[config.mk]
export PLATFORM = ihp-sg13g2
export DESIGN_NAME = cpu_execute_mc
export DESIGN_NICKNAME = d
export VERILOG_FILES = /design/src/rtl/cpu_execute_mc.sv
export SDC_FILE = /design/constraint.sdc
export NUM_CORES = 1
export LEC_CHECK = 0
export ABC_AREA = 1
export BUFFER_PORTS_ARGS = -buffer_cell sg13g2_buf_2
export CORE_MARGIN = 18
export CORE_UTILIZATION = 40
export CTS_CLUSTER_DIAMETER = 30
export DETAILED_ROUTE_END_ITERATION = 6
export GPL_ROUTABILITY_DRIVEN = 0
export MAX_ROUTING_LAYER = Metal4
export PLACE_DENSITY = 0.56
export SYNTH_ARGS = -nofsm -noshare
export SYNTH_HDL_FRONTEND = slang
export SYNTH_SLANG_ARGS = --single-unit
[constraint.sdc]
create_clock -name clk -period 4.3 [get_ports clk]
set_input_delay 0.86 -clock clk [delete_from_list [all_inputs] [get_ports clk]]
set_output_delay 0.86 -clock clk [all_outputs]
set_load 0.02 [all_outputs]
[src/rtl/cpu_execute_mc.sv]
// cpu_execute_mc: execute stage. Single-cycle ALU operations complete one
// edge after acceptance; MUL runs as a bit-serial shift-add multiplier and
// holds stage 2 for DW cycles. Saved stack entries r0/r1 are captured here.
//
// state | meaning
// ------+--------------------------------------------------------------
// IDLE  | accepting stage-2 instructions; single-cycle ops finish here
// MUL   | shift-add multiply running, one multiplier bit per edge
module cpu_execute_mc #(
   parameter int DW = 32,
   parameter int TW = 3,
   parameter int PW = 32
) (
   input  logic              clk,
   input  logic              rst_b,
   input  logic              in_valid_2a,
   output logic              stall_2a,
   input  logic [2:0]        op_2a,
   input  logic [1:0]        sel_left_2a,
   input  logic [1:0]        sel_right_2a,
   input  logic [DW-1:0]     imm_2a,
   input  logic [PW-1:0]     pc_2a,
   input  logic [DW+TW-1:0]  top0_2a,
   input  logic [DW+TW-1:0]  topn_2a,
   input  logic              cap_r0_2a,
   input  logic              cap_r1_2a,
   input  logic              kill_4a,
   output logic              out_valid_3a,
   output logic [DW-1:0]     alu_out_3a,
   output logic              alu_cond_3a,
   output logic [PW-1:0]     pc_3a,
   output logic [DW+TW-1:0]  r0_3a,
   output logic [DW+TW-1:0]  r1_3a
);

   localparam int CW = $clog2(DW + 1);

   localparam logic [2:0] OP_ADD = 3'd0;
   localparam logic [2:0] OP_SUB = 3'd1;
   localparam logic [2:0] OP_AND = 3'd2;
   localparam logic [2:0] OP_OR  = 3'd3;
   localparam logic [2:0] OP_XOR = 3'd4;
   localparam logic [2:0] OP_SLT = 3'd5;
   localparam logic [2:0] OP_EQ  = 3'd6;
   localparam logic [2:0] OP_MUL = 3'd7;

   typedef enum logic {S_IDLE, S_MUL} state_t;

   state_t             state_q;
   logic [CW-1:0]      cnt_q;
   logic [DW-1:0]      acc_q;
   logic [DW-1:0]      mcand_q;
   logic [DW-1:0]      mplier_q;
   logic [PW-1:0]      mpc_q;
   logic               valid_q;
   logic [DW-1:0]      alu_q;
   logic               cond_q;
   logic [PW-1:0]      pc_q;
   logic [DW+TW-1:0]   r0_q;
   logic [DW+TW-1:0]   r1_q;

   logic [DW-1:0]      pc_ext;
   logic [DW-1:0]      left_d;
   logic [DW-1:0]      right_d;
   logic [DW-1:0]      res_d;
   logic               cond_d;
   logic [DW-1:0]      acc_d;
   logic               last_bit;

   assign last_bit = (cnt_q == CW'(DW - 1));

   // Operand selection and single-cycle ALU; r1 is read from its register,
   // so a same-edge capture never bypasses into the operand.
   always_comb begin
      pc_ext = '0;
      pc_ext[PW-1:0] = pc_2a;
      unique case (sel_left_2a)
         2'd0:    left_d = imm_2a;
         2'd1:    left_d = top0_2a[DW-1:0];
         2'd2:    left_d = topn_2a[DW-1:0];
         default: left_d = pc_ext;
      endcase
      unique case (sel_right_2a)
         2'd0:    right_d = imm_2a;
         2'd1:    right_d = top0_2a[DW-1:0];
         2'd2:    right_d = topn_2a[DW-1:0];
         default: right_d = r1_q[DW-1:0];
      endcase
      res_d = '0;
      unique case (op_2a)
         OP_ADD:  res_d = left_d + right_d;
         OP_SUB:  res_d = left_d - right_d;
         OP_AND:  res_d = left_d & right_d;
         OP_OR:   res_d = left_d | right_d;
         OP_XOR:  res_d = left_d ^ right_d;
         OP_SLT:  res_d[0] = ($signed(left_d) < $signed(right_d));
         OP_EQ:   res_d[0] = (left_d == right_d);
         default: res_d = '0;
      endcase
      if (op_2a == OP_SLT || op_2a == OP_EQ) begin
         cond_d = res_d[0];
      end else begin
         cond_d = (res_d == '0);
      end
   end

   // One shift-add step: add the multiplicand when the current multiplier bit is set.
   always_comb begin
      acc_d = acc_q + (mplier_q[0] ? mcand_q : '0);
   end

   // Hold upstream while a MUL is being accepted or is not yet on its last bit.
   assign stall_2a = rst_b & ~kill_4a &
                     (((state_q == S_IDLE) & in_valid_2a & (op_2a == OP_MUL)) |
                      ((state_q == S_MUL) & ~last_bit));

   // Execute FSM with registered result, flag, PC and saved stack entries.
   always_ff @(posedge clk or negedge rst_b) begin
      if (!rst_b) begin
         state_q  <= S_IDLE;
         cnt_q    <= '0;
         acc_q    <= '0;
         mcand_q  <= '0;
         mplier_q <= '0;
         mpc_q    <= '0;
         valid_q  <= 1'b0;
         alu_q    <= '0;
         cond_q   <= 1'b0;
         pc_q     <= '0;
         r0_q     <= '0;
         r1_q     <= '0;
      end else begin
         valid_q <= 1'b0;
         if (kill_4a) begin
            state_q <= S_IDLE;
         end else if (state_q == S_IDLE) begin
            if (in_valid_2a) begin
               if (cap_r0_2a) r0_q <= top0_2a;
               if (cap_r1_2a) r1_q <= topn_2a;
               if (op_2a == OP_MUL) begin
                  mcand_q  <= left_d;
                  mplier_q <= right_d;
                  mpc_q    <= pc_2a;
                  acc_q    <= '0;
                  cnt_q    <= '0;
                  state_q  <= S_MUL;
               end else begin
                  valid_q <= 1'b1;
                  alu_q   <= res_d;
                  cond_q  <= cond_d;
                  pc_q    <= pc_2a;
               end
            end
         end else begin
            acc_q    <= acc_d;
            mcand_q  <= mcand_q << 1;
            mplier_q <= mplier_q >> 1;
            cnt_q    <= cnt_q + CW'(1);
            if (last_bit) begin
               valid_q <= 1'b1;
               alu_q   <= acc_d;
               cond_q  <= (acc_d == '0);
               pc_q    <= mpc_q;
               state_q <= S_IDLE;
            end
         end
      end
   end

   assign out_valid_3a = valid_q;
   assign alu_out_3a   = alu_q;
   assign alu_cond_3a  = cond_q;
   assign pc_3a        = pc_q;
   assign r0_3a        = r0_q;
   assign r1_3a        = r1_q;

endmodule

==> metrics.md, run 1 <==
| Metric | Value |
|---|---|
| Top FF cell, synth | `dfrbpq_1` |
| Die Ht | `322.8 um` |
| Cells after Synth | `2446` |
| Clock Latency Late Sink | `0.33 ns` |
| Starting density of the core | `about 40%` |
| Sequential share of the synthesized area | `between 40% and 50%` |
| DRT iter0 DRCs | `~1100` |
| CP Class | `in2reg` |
| Clock-pin slew on the worst setup and hold paths | `~0.020 ns` |
| Commonest cells after routing, fill and taps aside | `454 x nand2_1, 297 x buf_2, 273 x inv_1` |
| Buf+Inv Stages, Crit Path | `4` |
| Num tapcells | `0` |
| Finished Layout Cells | `just under 3000` |
| Post-synthesis simple-gate area fraction | `between 20% and 30%` |
| DR WL/cell | `approximately 30 um` |
| Post-synthesis mux area share | `approximately 5.2%` |
| Antenna violations before repair | `0` |
| Global route total overflow | `0` |
| Post-synthesis compound-gate area fraction | `around 17%` |
| ANT nets after route | `0` |
| Die width | `322.8 um` |
| Max VDD drop | `roughly 6.7 mV` |
| Failing checks | `max-fanout violations` |
| DR vias | `18240` |
| CP top delay family | `simple AND/OR/NAND/NOR gates` |
| First-pass GRT wire length | `around 130000 um` |
| Die area | `around 100000 um^2` |
| Worst Max-Slew Pin Slew | `0.6685 ns` |
| Largest family of logic cells by synthesized area | `simple AND/OR/NAND/NOR gates` |
| H-Tree Depth | `4` |
| Yosys cell types | `34` |
| Routed vias/inst | `roughly 6.1` |
| Post-synthesis xor/xnor area fraction | `1.809%` |
| Yosys warnings | `1` |
| Worst EP required | `4.51 ns` |
| Worst Setup End Kind | `register` |
| Clock skew | `between 0.008 and 0.009 ns` |
| Fin Setup TNS | `0 ns` |
| CTS tree | `built` |
| Outcome | `complete, but fails checks` |
| CTS buffer count | `98` |
| CP max-delay cell | `nor3_1` |
| Root Buffer | `buf_16` |
| Share of cells above drive strength 1 | `19.54%` |
| Static Leak | `about 2800 nW` |
| Syn nets | `around 2600` |
| Synth Register Bits | `between 200 and 300` |
| Synth-to-layout area growth | `26.03%` |
| Unrepaired setup endpoints after global routing | `no` |
| Crit path largest cell delay | `approximately 0.19 ns` |
| Core area | `81240 um^2` |
| Ant diodes | `0` |
| Final WL | `between 80000 and 90000 um` |
| Syn avg cell area | `about 13 um^2` |
| Crit path top cell by count | `nand2_2` |
| Crit path DAT | `roughly 4.2 ns` |
| Min Tclk post-route | `between 3 and 4 ns` |
| Fin. Hold Viols | `0` |
| Final period util | `between 90 and 100%` |
| Fillers | `between 4000 and 5000` |
| TritonRoute pass-1 iters | `5` |
| Largest net degree at the start of global routing | `17` |
| Placed Instances | `2800` |
| Worst min path class | `reg2reg` |
| Slew margin rel. | `between 70% and 80%` |
| # clock sinks | `271` |
| Remaining DRCs | `0` |
| Post-layout net count | `approximately 3000` |
| CP Max Fanout | `8` |
| Commonest non-fill, non-tap cell in the layout | `nand2_1` |
| CTS max path bufs | `3` |
| Global Route Usage Sum | `between 15 and 20%` |
| Final Max Slew Viols | `0` |
| Mapped cell area | `roughly 33000 um^2` |
| Total power per unit cell area | `between 200 and 300 nW/um^2` |
| Final setup fails | `0` |
| Worst Setup Start Kind | `primary input` |
| Vias in the first global route | `about 19000` |
| # rows | `75` |
| Fmax | `about 0.25 GHz` |
| DP HPWL | `72770 um` |
| Pins over their fanout limit | `1` |
| Max_cap viols | `0` |
| Hold buffer count at CTS | `0` |
| I/O pin count | `approximately 280` |
| IO buf count | `between 200 and 300` |
==> metal layers <==
metal | GRT usage (%) | up-vias | wire length [um]
Metal5 | - | - | 0
Metal4 | 0.2450 | 0 | 3550
Metal3 | 19.56 | 487 | 43520
Metal2 | 24.42 | 8449 | 41120
Metal1 | - | 9301 | -
==> per-stage QoR <==
stage	power [mW]	cell area, um^2	hold WS (ns)	setup WS [ns]	utilization [%]
2_1_floorplan	5.574	32900	0.2671	0.7461	-
3_3_place_gp	6.240	35660	0.2779	0.08648	43.90
3_5_place_dp	6.271	35660	0.2797	0.03075	43.90
4_1_cts	11.71	41430	0.2865	0.3949	51.00
5_1_grt	12.10	41470	0.2946	0.01531	51.04
6_report	11.69	41470	0.2846	0.3143	51.04
==> cell families (layout without fill, tap and decap cells) <==
logic type             after synthesis  count (layout)
flip-flops                         271             271
buffers and inverters              451             979
multiplexers                        94              94
AND/OR/NAND/NOR                   1016            1016
AO/OA/AOI/OAI                      573             573
XOR/XNOR                            41              41
==> where the power goes <==
| group | total [mW] | switching [mW] | internal (mW) |
|---|---|---|---|
| clock | 5.43 | 1.32 | 4.10 |
| sequential | 4.42 | 0.236 | 4.18 |
| combinational | 1.85 | 1.14 | 0.709 |
==> final cells by class <==
cell class | count | area (um^2) | share of cell area (%)
Multi-Input combinational cell | 1724 | 16450 | 39.68
Sequential cell | 271 | 13280 | 32.01
Clock buffer | 129 | 5503 | 13.27
Timing Repair Buffer | 543 | 4480 | 10.80
Inverter | 266 | 1488 | 3.588
Clock inverter | 41 | 266.7 | 0.6432
==> worst paths after layout <==
check | depth (start not counted) | endpoint | slack (ns) | start
worst max-delay path | 44 | alu_cond_3a | 0.31 | sel_right_2a[1]
worst min-delay path | 2 | alu_out_3a[19] | 0.28 | alu_out_3a[19]
worst max register to register | 41 | alu_cond_3a | 0.73 | mplier_q[0]
worst min register to register | 2 | alu_out_3a[19] | 0.28 | alu_out_3a[19]
max in group asynchronous | 6 | r0_3a[24] | 2.25 | rst_b
min in group asynchronous | 1 | r0_3a[10] | 0.83 | rst_b
==> synth_stat cells, types with 39 or more instances <==
master      n  share of area, %
a21oi_1   114               3.1
dfrbpq_1  271                40
inv_1     254               4.2
nand3_1    94               2.6
nor3_1     39               1.1
o21ai_1   272               7.5
nor2b_1    40               1.1
a22oi_1   141               4.6
nand2_2    93               3.1
buf_1     147               3.2
nand2_1   454                10
nor2_1    173               3.8
mux2_1     94               5.2
==> worst register-to-register path, delay by kind of cell (launching register included) <==
kind | cells | stage delay (ns)
simple gates | 38 | 2.69
buf+inv | 1 | 0.18
compound gates | 1 | 0.20
xor+xnor | 1 | 0.14
flops | 1 | 0.24
==> sequential cells by signal, indices dropped and copies added, names as in the netlist <==
signal        count
alu_cond_3a       1
acc_q            32
state_q           1
alu_out_3a       32
mcand_q          32
r1_3a            35
cnt_q             6
pc_3a            32
mpc_q            32
r0_3a            35
out_valid_3a      1
mplier_q         32
==> what timing repair did <==
action | in CTS | in global routing
gates resized for setup | 0 | 1
setup buffers | 0 | 4
endpoints found under the setup margin | 0 | 1
No activity file was read; power rests on OpenSTA's default activity.
==> inputs of run 2 (changes only) <==
--- a/config.mk
+++ b/config.mk
@@ -13,7 +13,6 @@
 export DETAILED_ROUTE_END_ITERATION = 6
 export GPL_ROUTABILITY_DRIVEN = 0
 export MAX_ROUTING_LAYER = Metal4
-export PLACE_DENSITY = 0.56
 export SYNTH_ARGS = -nofsm -noshare
 export SYNTH_HDL_FRONTEND = slang
 export SYNTH_SLANG_ARGS = --single-unit
==> run 2 against run 1 <==
- the run still ends with max-fanout violations unresolved
- non-clock buffer count down 17
- final area is 2.0% lower
- clock power decreased by 11%
- sequential power about the same
- die area stayed put
- critical path depth decreased by 5
- register-to-register slack lost 0.08 ns
- setup slack improved by 0.055 ns
- count of clock-buffer cells in the layout fell by 15
- core utilization decreased by 1.0 points
- critical path type unchanged
- largest power group unchanged
==> metrics.md, run 2 (synthesized netlist as in run 1, its figures left out) <==
| Metric | Value |
|---|---|
| CTS tree | `built` |
| Crit path DAT | `around 4.1 ns` |
| Clock skew | `approximately 0.011 ns` |
| Clock Latency Late Sink | `around 0.33 ns` |
| Share of cells above drive strength 1 | `19.19%` |
| Die Ht | `322.8 um` |
| Crit path top cell by count | `nand2_2` |
| Failing checks | `max-fanout violations` |
| CTS resizes | `0` |
| Worst Setup Start Kind | `primary input` |
| Clock-pin slew on the worst setup and hold paths | `about 0.020 ns` |
| Setup bufs post-CTS | `0` |
| CP Max Fanout | `8` |
| Hold buffer count at CTS | `0` |
| DP HPWL | `between 70000 and 80000 um` |
| Final setup fails | `0` |
| Fin Setup TNS | `0 ns` |
| Largest net degree at the start of global routing | `17` |
| Unrepaired setup endpoints after global routing | `no` |
| First-pass GRT wire length | `between 100000 and 150000 um` |
| Worst Setup End Kind | `register` |
| FF/Latch Area | `between 10000 and 15000 um^2` |
| CTS max path bufs | `3` |
| Final Max Slew Viols | `0` |
| CP max-delay cell | `buf_1` |
| IO buf count | `283` |
| Global Route Usage Sum | `between 10% and 20%` |
| Die area | `between 100000 and 150000 um^2` |
| Post-layout net count | `between 3000 and 4000` |
| H-Tree Depth | `4` |
| DRT iter0 DRCs | `approximately 1400` |
| Static Leak | `approximately 2800 nW` |
| Fillers | `about 4700` |
| Outcome | `complete, but fails checks` |
| I/O pin count | `284` |
| DR WL/cell | `about 30 um` |
| Commonest non-fill, non-tap cell in the layout | `nand2_1` |
| DR vias | `18630` |
| # rows | `75` |
| Pins over their fanout limit | `1` |
| Final period util | `~90%` |
| Max_cap viols | `0` |
| Total power per unit cell area | `~270 nW/um^2` |
| Core area | `about 80000 um^2` |
| Fmax | `~0.25 GHz` |
| Max VDD drop | `around 5.0 mV` |
| Tot Pwr | `around 11 mW` |
| Remaining DRCs | `0` |
| Global route total overflow | `0` |
| # clock sinks | `271` |
| ANT nets after route | `0` |
| Root Buffer | `buf_16` |
| Synth-to-layout area growth | `23.50%` |
| Fin. Hold Viols | `0` |
| Starting density of the core | `around two fifths` |
| Vias in the first global route | `~19000` |
| Num tapcells | `0` |
| Worst EP required | `around 4.5 ns` |
| Final WL | `a little under 90000 um` |
| Placed Instances | `about 2800` |
| Worst min path class | `reg2reg` |
| Worst Max-Slew Pin Slew | `0.5850 ns` |
| Die width | `between 300 and 400 um` |
| Min Tclk post-route | `between 3 and 4 ns` |
| Finished Layout Cells | `~2900` |
| Area of the multi-input gates | `~16000 um^2` |
| CP Class | `in2reg` |
| Routed vias/inst | `~6.3` |
| CTS buffer count | `93` |
| Crit path largest cell delay | `~0.2 ns` |
| Ant diodes | `0` |
| Antenna violations before repair | `0` |
| Slew margin rel. | `around three quarters` |
| Commonest cells after routing, fill and taps aside | `454 x nand2_1, 292 x buf_2, 272 x o21ai_1` |
| TritonRoute pass-1 iters | `5` |
-- run 2: final cells by class --
cell class	count	area share [%]
Sequential cell	271	32.67
Timing Repair Buffer	526	10.70
Clock inverter	38	0.6698
Multi-Input combinational cell	1724	40.48
Inverter	266	3.661
Clock buffer	114	11.81
-- run 2: routing by layer --
metal | part of all wire (%) | global-route usage, % | wire [um]
Metal5 | 0 | - | 0
Metal4 | 5.7 | 0.5145 | 5029
Metal2 | 48 | 25.69 | 42620
Metal3 | 46 | 18.19 | 40910
-- run 2: through the flow --
stage | area [um^2] | setup WS (ns) | hold slack (ns) | util (%)
after global placement | 35560 | 0.1433 | 0.2778 | 43.77
after global routing | 40640 | 0.04932 | 0.3051 | 50.02
after floorplan | 32900 | 0.7461 | 0.2671 | -
after CTS | 40640 | 0.4815 | 0.2867 | 50.02
final | 40640 | 0.3695 | 0.2837 | 50.02
after detailed placement | 35560 | 0.1136 | 0.2799 | 43.77
-- run 2: final timing paths --
| path | startpoint | to | slack (ns) | cells after the start |
|---|---|---|---|---|
| max | sel_left_2a[0] | alu_cond_3a | 0.37 | 39 |
| min | acc_q[22] | acc_q[22] | 0.28 | 2 |
| max reg2reg | mplier_q[0] | alu_cond_3a | 0.65 | 41 |
| min reg2reg | acc_q[22] | acc_q[22] | 0.28 | 2 |
| max in group asynchronous | rst_b | acc_q[30] | 2.09 | 7 |
| min in group asynchronous | rst_b | r1_3a[34] | 0.85 | 1 |
-- run 2: worst max-delay path, delay by kind of cell --
| kind | cells | cell delay (ns) |
|---|---|---|
| AND/OR/NAND/NOR | 31 | 2.30 |
| buffers and inverters | 5 | 0.59 |
| AO/OA/AOI/OAI | 3 | 0.40 |
-- run 2: where the power goes --
group / switching [mW] / internal, mW
clock network: 1.23 / 3.59
registers: 0.237 / 4.18
logic: 1.16 / 0.702
total: 2.62 / 8.47
==> inputs of run 3 (changes only) <==
--- a/config.mk
+++ b/config.mk
@@ -7,12 +7,15 @@
 export LEC_CHECK = 0
 export ABC_AREA = 1
 export BUFFER_PORTS_ARGS = -buffer_cell sg13g2_buf_2
+export CELL_PAD_IN_SITES_DETAIL_PLACEMENT = 1
+export CELL_PAD_IN_SITES_GLOBAL_PLACEMENT = 2
 export CORE_MARGIN = 18
-export CORE_UTILIZATION = 40
+export CORE_UTILIZATION = 37
 export CTS_CLUSTER_DIAMETER = 30
 export DETAILED_ROUTE_END_ITERATION = 6
 export GPL_ROUTABILITY_DRIVEN = 0
 export MAX_ROUTING_LAYER = Metal4
+export PLACE_DENSITY_LB_ADDON = 0.1
 export SYNTH_ARGS = -nofsm -noshare
 export SYNTH_HDL_FRONTEND = slang
 export SYNTH_SLANG_ARGS = --single-unit
==> run 3 against run 2 <==
- die area up 7.2%
- combinational power about the same
- critical endpoint unchanged
- largest power group unchanged
- worst hold slack better by 0.0017 ns
- core utilization down 2.9 points
- the flow still finishes with violations (max-fanout violations)
- clock skew about the same
- final area up 1.8%
- setup slack worse by 0.057 ns
==> metrics.md, run 3 (synthesized netlist as in run 1, its figures left out) <==
| Metric | Value |
|---|---|
| Outcome | `complete, but fails checks` |
| Failing checks | `max-fanout violations` |
| First-pass GRT wire length | `around 140000 um` |
| Worst Setup End Kind | `register` |
| CP Class | `in2reg` |
| Largest net degree at the start of global routing | `17` |
| Synth-to-layout area growth | `25.73%` |
| Final WL | `between 90000 and 100000 um` |
| Clock Latency Late Sink | `around 0.34 ns` |
| Ant diodes | `0` |
| DP Area | `between 30000 and 40000 um^2` |
| Net Sw Frac | `a little under a quarter` |
| Die area | `roughly 110000 um^2` |
| Core area | `between 80000 and 90000 um^2` |
| Crit path DAT | `~4.2 ns` |
| Internal power | `just under 9 mW` |
| Num tapcells | `0` |
| Fmax | `about 0.25 GHz` |
| Final setup fails | `0` |
| Clock skew | `~0.012 ns` |
| Worst min path class | `reg2reg` |
| Min Tclk post-route | `approximately 4 ns` |
| DRT iter0 DRCs | `906` |
| Design Area, Final | `just over 40000 um^2` |
| Switching power | `about 2.7 mW` |
| Static Leak | `2915 nW` |
| Root Buffer | `buf_16` |
| Routed vias/inst | `roughly 6` |
| Hold buffer count at CTS | `0` |
| Clock network fraction of total power | `around 46%` |
| Worst Max-Slew Pin Slew | `0.5254 ns` |
| # rows | `78` |
| CP max-delay cell | `buf_1` |
| Global Route Usage Sum | `15.21%` |
| CP Max Fanout | `8` |
| IO buf count | `~280` |
| Slew margin rel. | `79.05%` |
| Antenna violations before repair | `0` |
| H-Tree Depth | `4` |
| DP HPWL | `a little under 80000 um` |
| Worst EP required | `between 4 and 5 ns` |
| Fin. Hold Viols | `0` |
| Total power per unit cell area | `around 280 nW/um^2` |
| CTS max path bufs | `3` |
| ANT nets after route | `0` |
| Pins over their fanout limit | `1` |
| Final core utilization | `47.14%` |
| Clock-pin slew on the worst setup and hold paths | `about 0.020 ns` |
| Final Max Slew Viols | `0` |
| Final period util | `between 90 and 100%` |
| # clock sinks | `about 270` |
| Max VDD drop | `between 8 and 9 mV` |
| Max_cap viols | `0` |
| Worst Setup Start Kind | `primary input` |
| DR WL/cell | `about 32 um` |
| Commonest cells after routing, fill and taps aside | `453 x nand2_1, 295 x buf_2, 275 x inv_1` |
| Share of cells above drive strength 1 | `between 10% and 20%` |
| CTS tree | `built` |
| Die width | `roughly 330 um` |
| TritonRoute pass-1 iters | `4` |
| Vias in the first global route | `19730` |
| Crit path top cell by count | `nand2_2` |
| Global route total overflow | `0` |
| Crit path largest cell delay | `approximately 0.19 ns` |
| Remaining DRCs | `0` |
| CTS buffer count | `99` |
| Reg power frac | `38.0%` |
| DR vias | `17890` |
| Pre-CTS setup slack | `-0.04766 ns` |
| I/O pin count | `between 200 and 300` |
| Comb pwr share | `between 15 and 20%` |
| Starting density of the core | `37.50%` |
| Setup ws final | `roughly 0.31 ns` |
| Die Ht | `between 300 and 400 um` |
| Post-layout net count | `3056` |
| Commonest non-fill, non-tap cell in the layout | `nand2_1` |
## run 3: changes by cell type in the layout (fill, tap and decap cells not counted), sizes merged
cell / delta
inv: +8
buf: +28
## run 3: final cells by class
| cell class | instances | area (um^2) |
|---|---|---|
| clock inverters | 46 | 301.2 |
| repair buffers | 547 | 4505 |
| multi-input cells | 1724 | 16480 |
| inverters | 266 | 1490 |
| flip-flops and latches | 271 | 13280 |
| clock buffers | 121 | 5314 |
| fillers | 6191 | 46380 |
## run 3: metrics by stage
stage / cells / TNS, ns / hold slack, ns / power, mW
after global routing: 2975 / -0.003091 / 0.3010 / 12.00
final: 2975 / 0 / 0.2854 / 11.58
after global placement: 2805 / -0.01001 / 0.2766 / 6.253
after detailed placement: 2805 / -0.04766 / 0.2802 / 6.300
after CTS: 2972 / 0 / 0.2871 / 11.62
after floorplan: 2446 / 0 / 0.2671 / 5.574
## run 3: repair_timing
action,4_1_cts,5_1_grt
setup buffers,0,3
setup endpoints to repair,0,2
resized for setup,0,7
## run 3: worst paths after layout
kind	startpoint	endpoint	slack [ns]	cells after the start
max in group asynchronous	rst_b	mplier_q[1]	2.35	5
setup / recovery	sel_left_2a[1]	alu_cond_3a	0.31	37
hold reg to reg	alu_out_3a[24]	alu_out_3a[24]	0.29	2
hold / removal	alu_out_3a[24]	alu_out_3a[24]	0.29	2
min in group asynchronous	rst_b	r1_3a[27]	1.01	2
setup reg to reg	mplier_q[0]	alu_cond_3a	0.70	41
## run 3: worst max-delay path, delay by kind of cell
kind | cells | cell delay (ns)
and+or+nand+nor | 26 | 2.06
buffers and inverters | 8 | 1.03
AOI/OAI and AO/OA | 3 | 0.25
## run 3: power groups by stage
stage	clock network [mW]	logic (mW)	registers, mW
2_1_floorplan	0	1.06	4.52
3_3_place_gp	0	1.84	4.41
3_5_place_dp	0	1.88	4.42
4_1_cts	5.32	1.89	4.41
5_1_grt	5.46	2.09	4.45
6_report	5.30	1.88	4.40
## run 3: metal layers
metal   global-route usage, %  vias up  routed length [um]
Metal4                0.03035        0                1278
Metal1                      -     9308                   -
Metal3                  20.11      175               47850
Metal5                      -        -                   0
Metal2                  24.23     8407               45840
